`src/rtl/rr_arbiter_4way_if.sv`:
```
// Bus bundle between four requesters and the round-robin write-path arbiter.
interface rr_arbiter_4way_if #(
  parameter int unsigned WIDTH = 16
);
  logic [3:0]         req;
  logic [4*WIDTH-1:0] data_in;
  logic [3:0]         gnt;
  logic [1:0]         sel;
  logic               busy;
  logic [WIDTH-1:0]   data_out;

  // Requester side: raises requests and supplies words, observes grant and routed data.
  modport master (
    output req, data_in,
    input  gnt, sel, busy, data_out
  );

  // Arbiter side.
  modport slave (
    input  req, data_in,
    output gnt, sel, busy, data_out
  );
endinterface

```
`src/rtl/rr_arbiter_4way.sv`:
```
// Four-way round-robin arbiter for a shared WIDTH-bit write path, with a
// hold limit so no single owner keeps the path for more than MAX_HOLD
// consecutive cycles while others wait.
module rr_arbiter_4way #(
  parameter int unsigned WIDTH    = 16,
  parameter int unsigned MAX_HOLD = 8
) (
  input  logic               clk,
  input  logic               reset,
  rr_arbiter_4way_if.slave   bus
);

  typedef enum logic {
    IDLE  = 1'b0,
    GRANT = 1'b1
  } state_t;

  localparam logic [7:0] HOLD_LAST = 8'(MAX_HOLD - 1);

  state_t     state;
  logic [1:0] owner;
  logic [1:0] last;
  logic [7:0] hold_cnt;
  logic [3:0] gnt_q;
  logic       busy_q;

  logic [1:0] win;
  logic       found;
  logic [1:0] idx;

  // Search requesters starting just after the pointer; the pointer itself
  // (the current owner while granted) is visited last. A released owner has
  // its req low, so it drops out of the search without extra masking.
  always_comb begin
    win   = '0;
    found = 1'b0;
    idx   = '0;
    for (int unsigned i = 1; i <= 4; i++) begin
      idx = last + 2'(i);
      if (!found && bus.req[idx]) begin
        win   = idx;
        found = 1'b1;
      end
    end
  end

  // Grant state machine with registered grant, select and busy outputs.
  always_ff @(posedge clk) begin
    if (reset) begin
      state    <= IDLE;
      owner    <= '0;
      last     <= 2'd3;
      hold_cnt <= '0;
      gnt_q    <= '0;
      busy_q   <= 1'b0;
    end else begin
      case (state)
        IDLE: begin
          if (found) begin
            state    <= GRANT;
            owner    <= win;
            last     <= win;
            hold_cnt <= '0;
            gnt_q    <= 4'(1) << win;
            busy_q   <= 1'b1;
          end
        end
        GRANT: begin
          if (!bus.req[owner] || hold_cnt == HOLD_LAST) begin
            if (found) begin
              owner    <= win;
              last     <= win;
              hold_cnt <= '0;
              gnt_q    <= 4'(1) << win;
            end else begin
              state    <= IDLE;
              hold_cnt <= '0;
              gnt_q    <= '0;
              busy_q   <= 1'b0;
            end
          end else begin
            hold_cnt <= hold_cnt + 8'd1;
          end
        end
        default: begin
          state  <= IDLE;
          gnt_q  <= '0;
          busy_q <= 1'b0;
        end
      endcase
    end
  end

  assign bus.gnt  = gnt_q;
  assign bus.sel  = owner;
  assign bus.busy = busy_q;

  // Route the owner's word onto the shared path; zero while idle.
  always_comb begin
    bus.data_out = '0;
    if (busy_q) begin
      bus.data_out = bus.data_in[32'(owner) * WIDTH +: WIDTH];
    end
  end

endmodule

```
`src/flat_wrapper.sv`:
```
// flat-port wrapper written by rule: the top's interface ports become plain ports
module rr_arbiter_4way_flat 
#(
  parameter int unsigned WIDTH    = 16,
  parameter int unsigned MAX_HOLD = 8
)
  (clk, reset, bus_req, bus_data_in, bus_gnt, bus_sel, bus_busy, bus_data_out);
  rr_arbiter_4way_if #(.WIDTH(WIDTH)) bus_i ();
  input  logic clk;
  input  logic reset;
  input wire logic [$bits(bus_i.req)-1:0] bus_req;
  input wire logic [$bits(bus_i.data_in)-1:0] bus_data_in;
  output wire logic [$bits(bus_i.gnt)-1:0] bus_gnt;
  output wire logic [$bits(bus_i.sel)-1:0] bus_sel;
  output wire logic [$bits(bus_i.busy)-1:0] bus_busy;
  output wire logic [$bits(bus_i.data_out)-1:0] bus_data_out;
  assign bus_i.req = bus_req;
  assign bus_i.data_in = bus_data_in;
  assign bus_gnt = bus_i.gnt;
  assign bus_sel = bus_i.sel;
  assign bus_busy = bus_i.busy;
  assign bus_data_out = bus_i.data_out;
  rr_arbiter_4way #(.WIDTH(WIDTH), .MAX_HOLD(MAX_HOLD)) u_core (.clk(clk), .reset(reset), .bus(bus_i));
endmodule
```
`config.mk`:
```
export PLATFORM = asap7
export DESIGN_NAME = rr_arbiter_4way_flat
export DESIGN_NICKNAME = d
export VERILOG_FILES = /design/src/rtl/rr_arbiter_4way_if.sv /design/src/rtl/rr_arbiter_4way.sv /design/src/flat_wrapper.sv
export SDC_FILE = /design/constraint.sdc
export NUM_CORES = 1
export LEC_CHECK = 0
export ABC_AREA = 1
export BUFFER_PORTS_ARGS = -buffer_cell BUFx2_ASAP7_75t_R
export CAP_MARGIN = 20
export CORE_ASPECT_RATIO = 2
export CORE_UTILIZATION = 40
export CORNER = TC
export CTS_CLUSTER_DIAMETER = 20
export DETAILED_ROUTE_END_ITERATION = 12
export GPL_TIMING_DRIVEN = 0
export PLACE_DENSITY = 0.68
export SLEW_MARGIN = 20
export SYNTH_ARGS = -nofsm -noshare
export SYNTH_HDL_FRONTEND = slang
export SYNTH_SLANG_ARGS = --single-unit
```
`constraint.sdc`:
```
# times in ps, capacitances in fF
create_clock -name clk -period 513 [get_ports clk]
set_input_delay 25.65 -clock clk [delete_from_list [all_inputs] [get_ports clk]]
set_output_delay 25.65 -clock clk [all_outputs]
set_load 2 [all_outputs]
```
# After elaboration in Yosys (flattened, before gate mapping)
# Cells that the tools add are included.
[totals]
wordCells = 71
reg_bits = 18
output_inout_bits = 23
[op_classes]
shifts = 2
muxes = 39
n_reduce_logical = 10
magnitude_cmp = 5
n_addsub = 4
bitwise = 1
eq_ne = 4
[ops]
columns = ["op", "count"]
rows = [
  ["64-bit by 7-bit indexed part select with 16-bit output", 1],
  ["16-bit two-way mux", 1],
  ["2-bit two-way mux", 8],
  ["8-bit two-way mux", 2],
  ["8-bit one-hot mux with 2 select lines", 1],
  ["2-bit by 3-bit < comparator with 1-bit output (second input constant)", 5],
  ["1-bit two-way mux", 14],
  ["4-bit two-way mux", 3],
  ["1-bit binary-select mux with 2-bit select", 5],
  ["8-bit by 1-bit adder with 8-bit output (second input constant)", 1],
  ["8-bit by 3-bit equality test with 1-bit output (second input constant)", 1],
  ["2-bit one-hot mux with 2 select lines", 2],
  ["4-bit one-hot mux with 2 select lines", 1],
  ["2-bit adder (second input constant)", 2],
  ["1-bit zero test", 4],
  ["2-bit inequality test (second input constant)", 2],
  ["1-bit one-hot mux with 2 select lines", 2],
  ["1-bit by 2-bit left shift with 4-bit output (first input constant)", 1],
  ["1-bit logical AND", 3],
  ["3-bit AND reduction", 1],
  ["2-bit by 1-bit adder with 2-bit output (second input constant)", 1],
  ["2-bit by 1-bit inequality test with 1-bit output (second input constant)", 1],
  ["2-bit AND reduction", 1],
  ["1-bit logical OR", 1],
  ["1-bit inverter", 1],
]

# Logic depth before layout (Yosys ltp)
# Gate-level depths: netlist (run 1).
[depth]
depth_word = 17
depth_mapped = 12
mapped_depth_nobuf = 10

# Worst setup path after synthesis (run 1)
# Ideal clock, no wire load.
[synth_timing]
kind = "reg2reg"
from = "reg u_core.last[0]"
to = "reg u_core.hold_cnt[7]"
slack_ps = 243.5
stages_incl_launch_ff = 13
period_less_slack_ps = 269.5
n_path_buf = 2
arrival_time_ps = 248.7
path_cell_list = "DFFHQNx1 > BUFx6f > BUFx12f > NOR2x1 > INVx1 > NAND2x1 > NAND2x2 > NOR2x2 > NAND2x2 > NAND2x2 > NOR2x2 > NAND2x1 > AOI21x1"
[synth_via]
elab_chain_cells = 14
elab_cells_between_ends = 22
cone_classes = "add/sub (3); eq/ne (1); mux (12); reduce/logical (6)"
[synth_lines]
columns = ["item", "line_no", "text"]
rows = [
  ["from (decl)", "rr_arbiter_4way.sv:22", "logic [1:0] last;"],
  ["from (signal assigned)", "rr_arbiter_4way.sv:62", "last <= win;"],
  ["from (signal assigned)", "rr_arbiter_4way.sv:72", "last <= win;"],
  ["2-bit by 1-bit adder with 2-bit output", "rr_arbiter_4way.sv:39", "idx = last + 2'(i);"],
  ["1-bit binary-select mux with 2-bit select", "rr_arbiter_4way.sv:40", "if (!found && bus.req[idx]) begin"],
  ["1-bit two-way mux (implied by the code)", "rr_arbiter_4way.sv:40", ""],
  ["1-bit two-way mux", "rr_arbiter_4way.sv:40", ""],
  ["1-bit zero test", "rr_arbiter_4way.sv:40", ""],
  ["1-bit logical AND", "rr_arbiter_4way.sv:40", ""],
  ["1-bit two-way mux", "rr_arbiter_4way.sv:40", ""],
  ["1-bit zero test", "rr_arbiter_4way.sv:40", ""],
  ["1-bit logical AND", "rr_arbiter_4way.sv:40", ""],
  ["1-bit two-way mux", "rr_arbiter_4way.sv:40", ""],
  ["1-bit zero test", "rr_arbiter_4way.sv:40", ""],
  ["1-bit logical AND", "rr_arbiter_4way.sv:40", ""],
  ["1-bit two-way mux (*)", "rr_arbiter_4way.sv:40", ""],
  ["2-bit by 1-bit inequality test with 1-bit output (no source line) (*)", "n/a", ""],
  ["to (signal assigned)", "rr_arbiter_4way.sv:82", "hold_cnt <= hold_cnt + 8'd1;"],
  ["to (decl)", "rr_arbiter_4way.sv:23", "logic [7:0] hold_cnt;"],
]
# Every way passes the cells marked *; elsewhere a longest branch is shown, timed or not. The select of a mux whose other input is x is not followed.
# A chain may end at the register's enable or synchronous reset.

# Worst setup path in the final report (run 1)
[layout_timing]
from = "reg u_core.owner[1] (netlist: u_core.bus.sel[1])"
to = "out bus_data_out[10]"
[layout_via]
elab_chain_cells = 2
[layout_lines]
columns = ["item", "line_no", "text"]
rows = [
  ["from (decl)", "rr_arbiter_4way.sv:21", "logic [1:0] owner;"],
  ["from (signal assigned)", "rr_arbiter_4way.sv:61", "owner <= win;"],
  ["from (signal assigned)", "rr_arbiter_4way.sv:71", "owner <= win;"],
  ["64-bit by 7-bit indexed part select with 16-bit output", "rr_arbiter_4way.sv:102", "bus.data_out = bus.data_in[32'(owner) * WIDTH +: WIDTH];"],
  ["16-bit two-way mux", "rr_arbiter_4way.sv:101", "if (busy_q) begin"],
  ["to (decl)", "flat_wrapper.sv:16", "output wire logic [$bits(bus_i.data_out)-1:0] bus_data_out;"],
]
# Every way passes these cells.

==> impl_results.md, run 1 <==
- Max_cap viols: 0
- CP Launch Type: register
- Power per cell area: 9220 mW/mm²
- DR WL M4: 36 µm
- Average wire per standard cell: 1.56 µm
- Largest net degree at the start of global routing: 11
- Hold Path Origin: reset
- CP top delay family: buffers and inverters
- Core area: 71.2 µm²
- CTS resizes: 0
- Crit path arrival time: 291 ps
- RSZ-0062 raised after global routing: no
- CP peak stage delay: 50 ps
- Hold Path Cell Cnt: 3
- Io pins: 93
- Top-area cell type share of the netlist area: 28.1%
- Mapped cell area: 29.4 µm²
- Clock buffer count from CTS: 3
- Vias in the first global route: 2546
- Reg power frac: 17.1%
- Drt via density: 5.56
- Min cycle time layout: 316 ps
- GR Overflow Total: 0
- Routed Antenna Nets: 0
- Syn Nets: 336
- Worst Hold Path EP: u_core.bus.sel[1]
- Crit Path Max Fanout: 10
- H-tree Lvls: 1
- Least-Margin Pin Slew: 66.8 ps
- Clock power frac: 6.2%
- First-pass GRT wire length: 1150 µm
- Hpwl dp: 632 µm
- Tot Pwr: 0.359 mW
- CTS tree: built
- Dominant cell type by area after synthesis: OA21x2
- Logic pwr share: 76.7%
- Site Rows: 44
- Fmax: 3160 MHz
- Sequential fraction of the synthesis area: 17.9%
- Longest Clk Path Bufs: 2
- CP cell instances: BUFx3 -> INVx2 -> BUFx2 -> OA21x2 -> OA21x2 -> OA21x2 -> BUFx2
- Slew Limit Fails: 0
- LEAKAGE: 34.5 nW
- PortBufs: 91
- Fin crit share: 61.6%
- DRT M2 WL: 251 µm
- Slew headroom: 79.1%
- Starting Density: 41.3%
- P_sw: 0.167 mW
- 1st-pass router iterations: 2
- Ratio of cells with drive above 1 in the final layout: 59.8%
- R2r worst-path depth: 9
- Mapped Avg Cell Area: 0.111 µm²
- Layout Utilization: 54.7%
- Tightest Hold Check Type: input pin to register
- Cells taking the most area after synthesis: OA21x2, DFFHQNx1, NAND2x1, NOR2x1, OAI21x1
- Reg-to-Reg End: u_core.hold_cnt[2]
- DR WL M3: 354 µm
- Setup TNS: 0 ps
- Clock sink total: 18
- Worst-Skew Late Latency: 51 ps
- Crit path kind: register to output port
- CP bufs+invs: 4
- Status: complete, no violations
- Most frequent CP cell: OA21x2
- Hold_buf cts: 1
- Area Overhead vs Synth: 32.6%
- Nets@finish: 433
- Die area: 114 µm²
- Postcts setup bufs: 0
- Synth Register Bits: 18
- Endpoints failing setup: 0
- DR vias: 2496
- Ys Warns: 1
- Worst endpoint required time: 487 ps
- Final WL: 701 µm
- Net Sw Frac: 46.6%
- Die Height: 14.1 µm
- Final Hold Viols: 0
- Initial detailed-routing violation count: 37
- Worst r2r src: u_core.bus.sel[1]
- Residual DRC: 0
- Clk slew on worst S/H paths: 20 ps
- CP max-delay cell: DFFHQNx1
- ANT cells: 0
- Critical path endpoint category: output port
- CTS root buffer: BUFx4
- Horiz. Die Dim: 8.06 µm
- Synth cell types: 28
- GRT Util Overall: 7.81%
- Internal power: 0.192 mW
- Gate Count Post-Synth: 266
- Max VDD drop: 1.69 mV
- GPL Wtd Cong: 0.543
- FF-to-FF setup slack: 227 ps
- Worst Clk Skew: 2.76 ps
## final cells by class
type | count | area [µm²]
Clock buffer | 3 | 0.306
Inverter | 29 | 1.39
Buffer | 14 | 1.31
Fill cell | 433 | 32.2
Tap cell | 88 | 2.57
Sequential cell | 18 | 5.25
Timing Repair Buffer | 92 | 6.71
Multi-Input combinational cell | 205 | 21.4
## metrics by stage
step | cells | hold WS (ps) | instance area [µm²] | worst slack (ps)
after floorplan | 266 | 48.9 | 29.4 | 244
after global placement | 445 | 52.0 | 38.6 | 222
after detailed placement | 445 | 52.2 | 38.6 | 222
after CTS | 449 | 11.7 | 39.0 | 197
after global routing | 449 | 12.3 | 39.0 | 188
final | 449 | 11.6 | 39.0 | 197
## cells by family after synthesis
family | after synthesis | synth area share [%]
AOI/OAI and AO/OA | 109 | 39.1
xor gates and xnor gates | 2 | 1.14
adders and majority gates | 1 | 0.446
buffers and inverters | 43 | 9.18
DFF | 18 | 17.9
and+or+nand+nor | 93 | 32.2
## power by group through the flow
stage          clock network [mW]  logic (mW)  registers (mW)
2_1_floorplan                   0       0.233          0.0624
3_3_place_gp                    0       0.276          0.0630
3_5_place_dp                    0       0.277          0.0632
4_1_cts                    0.0227       0.278          0.0614
5_1_grt                    0.0238       0.290          0.0617
6_report                   0.0222       0.276          0.0613
## how the worst max path moves through the flow
stage	from	to	slack [ps]	cells past startpoint
2_1_floorplan	u_core.last[0]	u_core.hold_cnt[7]	244	12
3_3_place_gp	u_core.bus.sel[1]	u_core.hold_cnt[7]	222	10
3_5_place_dp	u_core.bus.sel[1]	u_core.hold_cnt[7]	222	10
4_1_cts	u_core.bus.sel[1]	bus_data_out[11]	197	7
5_1_grt	u_core.bus.sel[1]	bus_data_out[11]	188	7
6_report	u_core.bus.sel[1]	bus_data_out[10]	197	7
## worst min-delay path: cells and delay by family
family | cells | cell delay (ps)
AOI/OAI and AO/OA | 1 | 11
buffers and inverters | 2 | 38
## synth_stat cells
master    count
NAND2x1      35
AND2x2        3
AO21x1        3
OA21x2       81
BUFx3         2
NOR3x1        1
INVx1        24
OAI21x1      17
INVx3         1
AND3x1        5
XOR2x2        1
BUFx12f       1
NAND2x2       7
OR3x1         1
XOR2x1        1
OA211x2       1
AOI21x1       6
DFFHQNx1     18
AOI211x1      1
NOR2x1       26
BUFx6f        1
BUFx2        10
NAND3x1       5
INVx2         3
INVx4         1
AND4x1        2
NOR2x2        8
MAJx2         1
## registers in the layout, indices dropped and copies added (netlist names)
register	count
u_core.state	1
u_core.bus.busy	1
u_core.hold_cnt	8
u_core.bus.gnt	4
u_core.last	2
u_core.bus.sel	2
## cell usage in the layout, fill, tap and decap left out, drive strengths merged
master    n
AND2      3
AND3      5
AND4      2
AO21      3
AOI21     6
AOI211    1
BUF     109
DFFHQN   18
INV      29
MAJ       1
NAND2    42
NAND3     5
NOR2     34
NOR3      1
OA21     81
OA211     1
OAI21    17
OR3       1
XOR2      2
## layer usage
metal  part of all wire (%)  up-vias  GRT usage, %
M6                        0        0             0
M1                        -     1072             -
M2                       36     1263          15.0
M7                        0        -             0
M5                      8.3        0          4.32
M3                       50      118          17.2
M4                      5.1       43          1.26
(Power assumes the default switching activity.)
==> run 2: changes to the inputs <==
--- a/config.mk
+++ b/config.mk
@@ -14,7 +14,7 @@
 export CTS_CLUSTER_DIAMETER = 20
 export DETAILED_ROUTE_END_ITERATION = 12
 export GPL_TIMING_DRIVEN = 0
-export PLACE_DENSITY = 0.68
+export PLACE_DENSITY = 0.71
 export SLEW_MARGIN = 20
 export SYNTH_ARGS = -nofsm -noshare
 export SYNTH_HDL_FRONTEND = slang
==> constraint.sdc (replaced) <==
# times in ps, capacitances in fF
create_clock -name clk -period 260 [get_ports clk]
set_input_delay 13 -clock clk [delete_from_list [all_inputs] [get_ports clk]]
set_output_delay 13 -clock clk [all_outputs]
set_load 2 [all_outputs]
==> impl_results.md, run 2 (synthesis gave the netlist of run 1 again) <==
- Status: finished, violations left (was complete, no violations)
- Violated checks: negative hold slack, negative setup slack
- Worst endpoint required time: 301 ps (was 487 ps)
- Worst Clk Skew: 2.77 ps (was 2.76 ps)
- Vias in the first global route: 2735 (was 2546)
- Area Overhead vs Synth: 51.6% (was 32.6%)
- Net Sw Frac: 43.0% (was 46.6%)
- Tot Pwr: 0.876 mW (was 0.359 mW)
- Fmax: 3640 MHz
- Initial detailed-routing violation count: 13 (was 37)
- First-pass GRT wire length: 1250 µm (was 1150 µm)
- Horiz. Die Dim: 8.06 µm (unchanged)
- FF-to-FF setup slack: -14 ps (was 227 ps)
- Die area: 114 µm² (unchanged)
- Critical path endpoint category: register (was output port)
- DR vias: 2748 (was 2496)
- LEAKAGE: 45.1 nW (was 34.5 nW)
- Drt via density: 5.69 (was 5.56)
- Core area: 71.2 µm² (unchanged)
- Placed cell area: 38.6 µm² (unchanged)
- Starting Density: 41.3% (unchanged)
- RSZ-0062 raised after global routing: yes (was no)
- Reg power frac: 13.9% (was 17.1%)
- Commonest non-fill, non-tap cell in the layout: OA21x2 (was BUFx2)
- Ratio of cells with drive above 1 in the final layout: 65.1% (was 59.8%)
- Slew Limit Fails: 0 (unchanged)
- CP Launch Type: register (unchanged)
- Max_cap viols: 0 (unchanged)
- Crit path kind: register to register (was register to output port)
- CTS tree: built (unchanged)
- Slew headroom: 81.2% (was 79.1%)
- Hold Path Origin: reset (unchanged)
- Max FFs per register: 8 (unchanged)
- Clock sink total: 18 (unchanged)
- Crit path from: u_core.last[0] (was u_core.bus.sel[1])
- Commonest cells after routing, fill and taps aside: OA21x2, BUFx2, NAND2x1 (was BUFx2, OA21x2, NAND2x1)
- GPL Wtd Cong: 0.544 (was 0.543)
- Least-Margin Pin Slew: 60.1 ps (was 66.8 ps)
- Worst-Skew Late Latency: 52 ps (was 51 ps)
- Longest Clk Path Bufs: 2 (unchanged)
- Hold Path Cell Cnt: 3 (unchanged)
- 1st-pass router iterations: 2 (unchanged)
- Fin area: 44.6 µm² (was 39.0 µm²)
- GR Overflow Total: 0 (unchanged)
- Reg-to-Reg End: u_core.last[0] (was u_core.hold_cnt[2])
- Min cycle time layout: 274 ps
- Crit path arrival time: 315 ps (was 291 ps)
- P_sw: 0.377 mW (was 0.167 mW)
- Logic pwr share: 80.0% (was 76.7%)
- Average wire per standard cell: 1.67 µm (was 1.56 µm)
- Io pins: 93 (unchanged)
- Endpoints failing setup: 22 (was 0)
- Worst r2r src: u_core.last[0] (was u_core.bus.sel[1])
- Die Height: 14.1 µm (unchanged)
- Residual DRC: 0 (unchanged)
- Hpwl dp: 636 µm (was 632 µm)
- Routed Antenna Nets: 0 (unchanged)
- Site Rows: 44 (unchanged)
- Reg with most FFs: u_core.hold_cnt (unchanged)
- PortBufs: 91 (unchanged)
- Final WL: 806 µm (was 701 µm)
- Internal power: 0.499 mW (was 0.192 mW)
- Tightest Hold Check Type: input pin to register (unchanged)
- Clock power frac: 6.1% (was 6.2%)
- Power per cell area: 19700 mW/mm² (was 9220 mW/mm²)
- Clock buffer count from CTS: 3 (unchanged)
- Nets@finish: 466 (was 433)
- R2r worst-path depth: 10 (was 9)
- Largest net degree at the start of global routing: 11 (unchanged)
- Final worst slack: -14.4 ps (was 197 ps)
- Max VDD drop: 4.07 mV (was 1.69 mV)
- Worst hold slack: -0.802 ps (was 11.6 ps)
- H-tree Lvls: 1 (unchanged)
- Final Hold Viols: 1 (was 0)
- CTS root buffer: BUFx4 (unchanged)
- Worst Hold Path EP: u_core.bus.sel[1] (unchanged)
- Fin crit share: 106%
- Layout fillers: 390 (was 433)
- Crit Path Max Fanout: 6 (was 10)
- GRT Util Overall: 8.54% (was 7.81%)
- Setup WS pre-CTS: -29.2 ps (was 222 ps)
- Clk slew on worst S/H paths: 21 ps (was 20 ps)
- ANT cells: 0 (unchanged)
==> run 2: changes by cell type in the layout (fill, tap and decap cells not counted), moves of 2 or more <==
| cell | change |
|---|---|
| NOR2x1 | -2 |
| BUFx4f | +3 |
| BUFx3 | +28 |
| BUFx6f | +23 |
| INVx1 | -2 |
| NAND2x2 | +3 |
| NOR2x2 | +3 |
| BUFx2 | -23 |
| BUFx12f | +2 |
| NAND2x1 | -3 |
==> run 2: through the flow <==
stage	cells	utilization [%]	TNS (ps)
after global routing	483	62.6	-424
after detailed placement	445	54.2	-387
after floorplan	266	-	-81.5
after CTS	473	59.4	-177
after global placement	445	54.2	-381
final	483	62.6	-169
==> run 2: worst max-delay path by stage <==
stage               slack (ps)  cells after the start            endpoint
floorplan                   -8                     10      u_core.last[0]
global placement           -29                     10  u_core.hold_cnt[7]
detailed placement         -29                     10  u_core.hold_cnt[7]
CTS                        -14                      9   u_core.bus.gnt[2]
global route               -24                     10      u_core.last[0]
finish                     -14                     10      u_core.last[0]
==> run 2: cell type report <==
class                   count  area (µm²)  share of cell area [%]
well taps                  88        2.57                    5.76
inverters                  29        1.53                    3.44
plain buffers              14        2.07                    4.65
repair buffers            124        10.8                    24.3
multi-input cells         206        21.9                    49.1
flip-flops and latches     18        5.25                    11.8
clock buffers               4       0.423                   0.949
==> run 2: timing repair <==
item	in CTS	in global routing
hold endpoints to repair	3	0
setup buffers	21	8
hold buffers	1	0
cloned	2	2
gates resized for setup	38	41
endpoints found under the setup margin	32	32
pin swaps	23	26
==> run 2: critical path, cell delays in order, from the launching register on <==
cell and delay [ps]:
DFFHQNx1 54, BUFx6f 27, BUFx12f 22, XOR2x1 31, INVx2 24, NAND2x2 14, NAND3x1 14, NOR2x1 20
OAI21x1 21, NOR2x1 20, OAI21x1 14
==> run 2: layer usage <==
| layer | vias up | global-route usage (%) | wire length (µm) |
|---|---|---|---|
| M5 | 0 | 4.32 | 55 |
| M2 | 1412 | 14.6 | 260 |
| M7 | - | 0 | 0 |
| M6 | 0 | 0 | 0 |
| M4 | 49 | 1.51 | 50 |
| M3 | 147 | 20.5 | 439 |
| M1 | 1140 | - | - |
==> run 2: power groups by stage <==
stage | combinational [mW] | sequential (mW) | clock, mW
after floorplan | 0.460 | 0.123 | 0
after global placement | 0.544 | 0.124 | 0
after detailed placement | 0.546 | 0.124 | 0
after CTS | 0.636 | 0.121 | 0.0552
after global routing | 0.729 | 0.122 | 0.0575
final | 0.700 | 0.121 | 0.0538
==> run 3: changes to the inputs <==
--- a/config.mk
+++ b/config.mk
@@ -9,12 +9,12 @@
 export BUFFER_PORTS_ARGS = -buffer_cell BUFx2_ASAP7_75t_R
 export CAP_MARGIN = 20
 export CORE_ASPECT_RATIO = 2
-export CORE_UTILIZATION = 40
+export CORE_UTILIZATION = 46
 export CORNER = TC
 export CTS_CLUSTER_DIAMETER = 20
 export DETAILED_ROUTE_END_ITERATION = 12
 export GPL_TIMING_DRIVEN = 0
-export PLACE_DENSITY = 0.71
+export PLACE_DENSITY = 0.79
 export SLEW_MARGIN = 20
 export SYNTH_ARGS = -nofsm -noshare
 export SYNTH_HDL_FRONTEND = slang
==> impl_results.md, run 3 (synthesis gave the netlist of run 1 again) <==
- Status: finished, violations left (unchanged)
- Violated checks: negative setup slack (was negative hold slack, negative setup slack)
- Residual DRC: 0 (unchanged)
- Worst-Skew Late Latency: 51 ps (was 52 ps)
- Reg with most FFs: u_core.hold_cnt (unchanged)
- Slew Limit Fails: 0 (unchanged)
- DRT M2 WL: 248 µm (was 260 µm)
- Initial detailed-routing violation count: 19 (was 13)
- Hpwl dp: 623 µm (was 636 µm)
- ANT cells: 0 (unchanged)
- Hold Path Origin: reset (unchanged)
- PortBufs: 91 (unchanged)
- H-tree Lvls: 1 (unchanged)
- Die Height: 13.3 µm (was 14.1 µm)
- Clk slew on worst S/H paths: 21 ps (about the same)
- Final worst slack: -19.5 ps (was -14.4 ps)
- Vias in the first global route: 2722 (was 2735)
- DR vias: 2692 (was 2748)
- Area Overhead vs Synth: 49.2% (was 51.6%)
- Least-Margin Pin Slew: 59.8 ps (was 60.1 ps)
- Final Hold Viols: 0 (was 1)
- Final WL: 776 µm (was 806 µm)
- Slew headroom: 81.3% (was 81.2%)
- Layout fillers: 320 (was 390)
- Worst endpoint required time: 298 ps (was 301 ps)
- Max_cap viols: 0 (unchanged)
- Core area: 62.2 µm² (was 71.2 µm²)
- Max VDD drop: 13.2 mV (was 4.07 mV)
- Tightest Hold Check Type: input pin to register (unchanged)
- Io pins: 93 (unchanged)
- Longest Clk Path Bufs: 2 (unchanged)
- Site Rows: 41 (was 44)
- Tot Pwr: 0.857 mW (was 0.876 mW)
- Setup WS pre-CTS: -26.6 ps (was -29.2 ps)
- GRT Util Overall: 8.76% (was 8.54%)
- Commonest non-fill, non-tap cell in the layout: OA21x2 (unchanged)
- Post-route insts no fill: 471 (was 483)
- Crit path from: u_core.last[0] (unchanged)
- Die area: 102 µm² (was 114 µm²)
- Critical path endpoint category: register (unchanged)
- CTS tree: built (unchanged)
- CP Launch Type: register (unchanged)
- Layout Utilization: 70.5% (was 62.6%)
- First-pass GRT wire length: 1200 µm (was 1250 µm)
- Starting Density: 47.3% (was 41.3%)
- Worst Clk Skew: 3.08 ps (was 2.77 ps)
- RSZ-0062 raised after global routing: yes (unchanged)
- GR Overflow Total: 0 (unchanged)
- Routed Antenna Nets: 0 (unchanged)
- Endpoints failing setup: 18 (was 22)
- Clock sink total: 18 (unchanged)
- Uppermost layer routed: M5 (unchanged)
- Placed Cells: 439 (was 445)
- Average wire per standard cell: 1.65 µm (was 1.67 µm)
- GPL Wtd Cong: 0.501 (was 0.544)
- 1st-pass router iterations: 2 (unchanged)
- Min cycle time layout: 279 ps (was 274 ps)
- Crit Path Max Fanout: 6 (unchanged)
- Nets@finish: 460 (was 466)
- CTS root buffer: BUFx4 (unchanged)
- Largest net degree at the start of global routing: 11 (unchanged)
- Crit path kind: register to register (unchanged)
- DR WL M4: 51 µm (was 50 µm)
- Max FFs per register: 8 (unchanged)
- DR WL M3: 422 µm (was 439 µm)
- Power per cell area: 19500 mW/mm² (was 19700 mW/mm²)
- Ratio of cells with drive above 1 in the final layout: 64.8% (was 65.1%)
- Crit path arrival time: 318 ps (was 315 ps)
- Horiz. Die Dim: 7.65 µm (was 8.06 µm)
- Clock buffer count from CTS: 3 (unchanged)
- Fin crit share: 107% (was 106%)
- Worst r2r src: u_core.last[0] (unchanged)
- Fmax: 3580 MHz (was 3640 MHz)
- Commonest cells after routing, fill and taps aside: OA21x2, BUFx2, NAND2x1 (unchanged)
- Drt via density: 5.72 (was 5.69)
- Setup TNS: -262 ps (was -169 ps)
- LEAKAGE: 44.2 nW (was 45.1 nW)
## run 3: critical path, cell delays in order (launching register included)
cell	delay [ps]
DFFHQNx1	55
BUFx6f	27
BUFx12f	22
XOR2x1	30
INVx2	25
NOR2x2	15
NOR2x1	18
AND3x1	30
OAI21x1	23
OAI21x1	18
## run 3: worst paths after layout
check	slack [ps]	end	cells past startpoint
worst max-delay path	-19	u_core.bus.gnt[3]	9
worst max register to register	-19	u_core.bus.gnt[3]	9
worst min register to register	66	u_core.bus.gnt[1]	3
worst min-delay path	0.6	u_core.bus.sel[1]	3
## run 3: final cells by class
class | count | area, µm² | area share (%)
Multi-Input combinational cell | 206 | 22.0 | 50.2
Clock buffer | 4 | 0.423 | 0.964
Inverter | 29 | 1.53 | 3.49
Tap cell | 82 | 2.39 | 5.45
Sequential cell | 18 | 5.25 | 12.0
Buffer | 14 | 1.98 | 4.52
Timing Repair Buffer | 118 | 10.3 | 23.4
## run 3: repair_timing
| item | in CTS | in global routing |
|---|---|---|
| resized for setup | 39 | 35 |
| hold buffers | 1 | 0 |
| setup buffers | 19 | 5 |
| endpoints found under the hold margin | 3 | 0 |
| setup endpoints to repair | 32 | 32 |
| gates cloned | 2 | 1 |
| pin swaps | 15 | 18 |
## run 3: metal layers
layer	track usage, %	up-vias
M1	-	1127
M2	15.6	1385
M3	20.0	136
M4	1.75	44
M5	4.61	0
M6	0	0
M7	0	-
## run 3: report_power, final
part	switching (mW)	leakage (nW)	internal, mW	total [mW]
combinational	0.341	39.7	0.342	0.683
sequential	0.0109	4.01	0.111	0.122
clock	0.0249	0.495	0.0279	0.0528
total	0.377	44.2	0.481	0.857
## run 3: through the flow
| step | hold WS [ps] | instance area, µm² |
|---|---|---|
| floorplan | 36.2 | 29.4 |
| global placement | 39.1 | 38.4 |
| detailed placement | 39.4 | 38.4 |
| CTS | 0.126 | 42.1 |
| global route | 1.41 | 43.9 |
| finish | 0.575 | 43.9 |
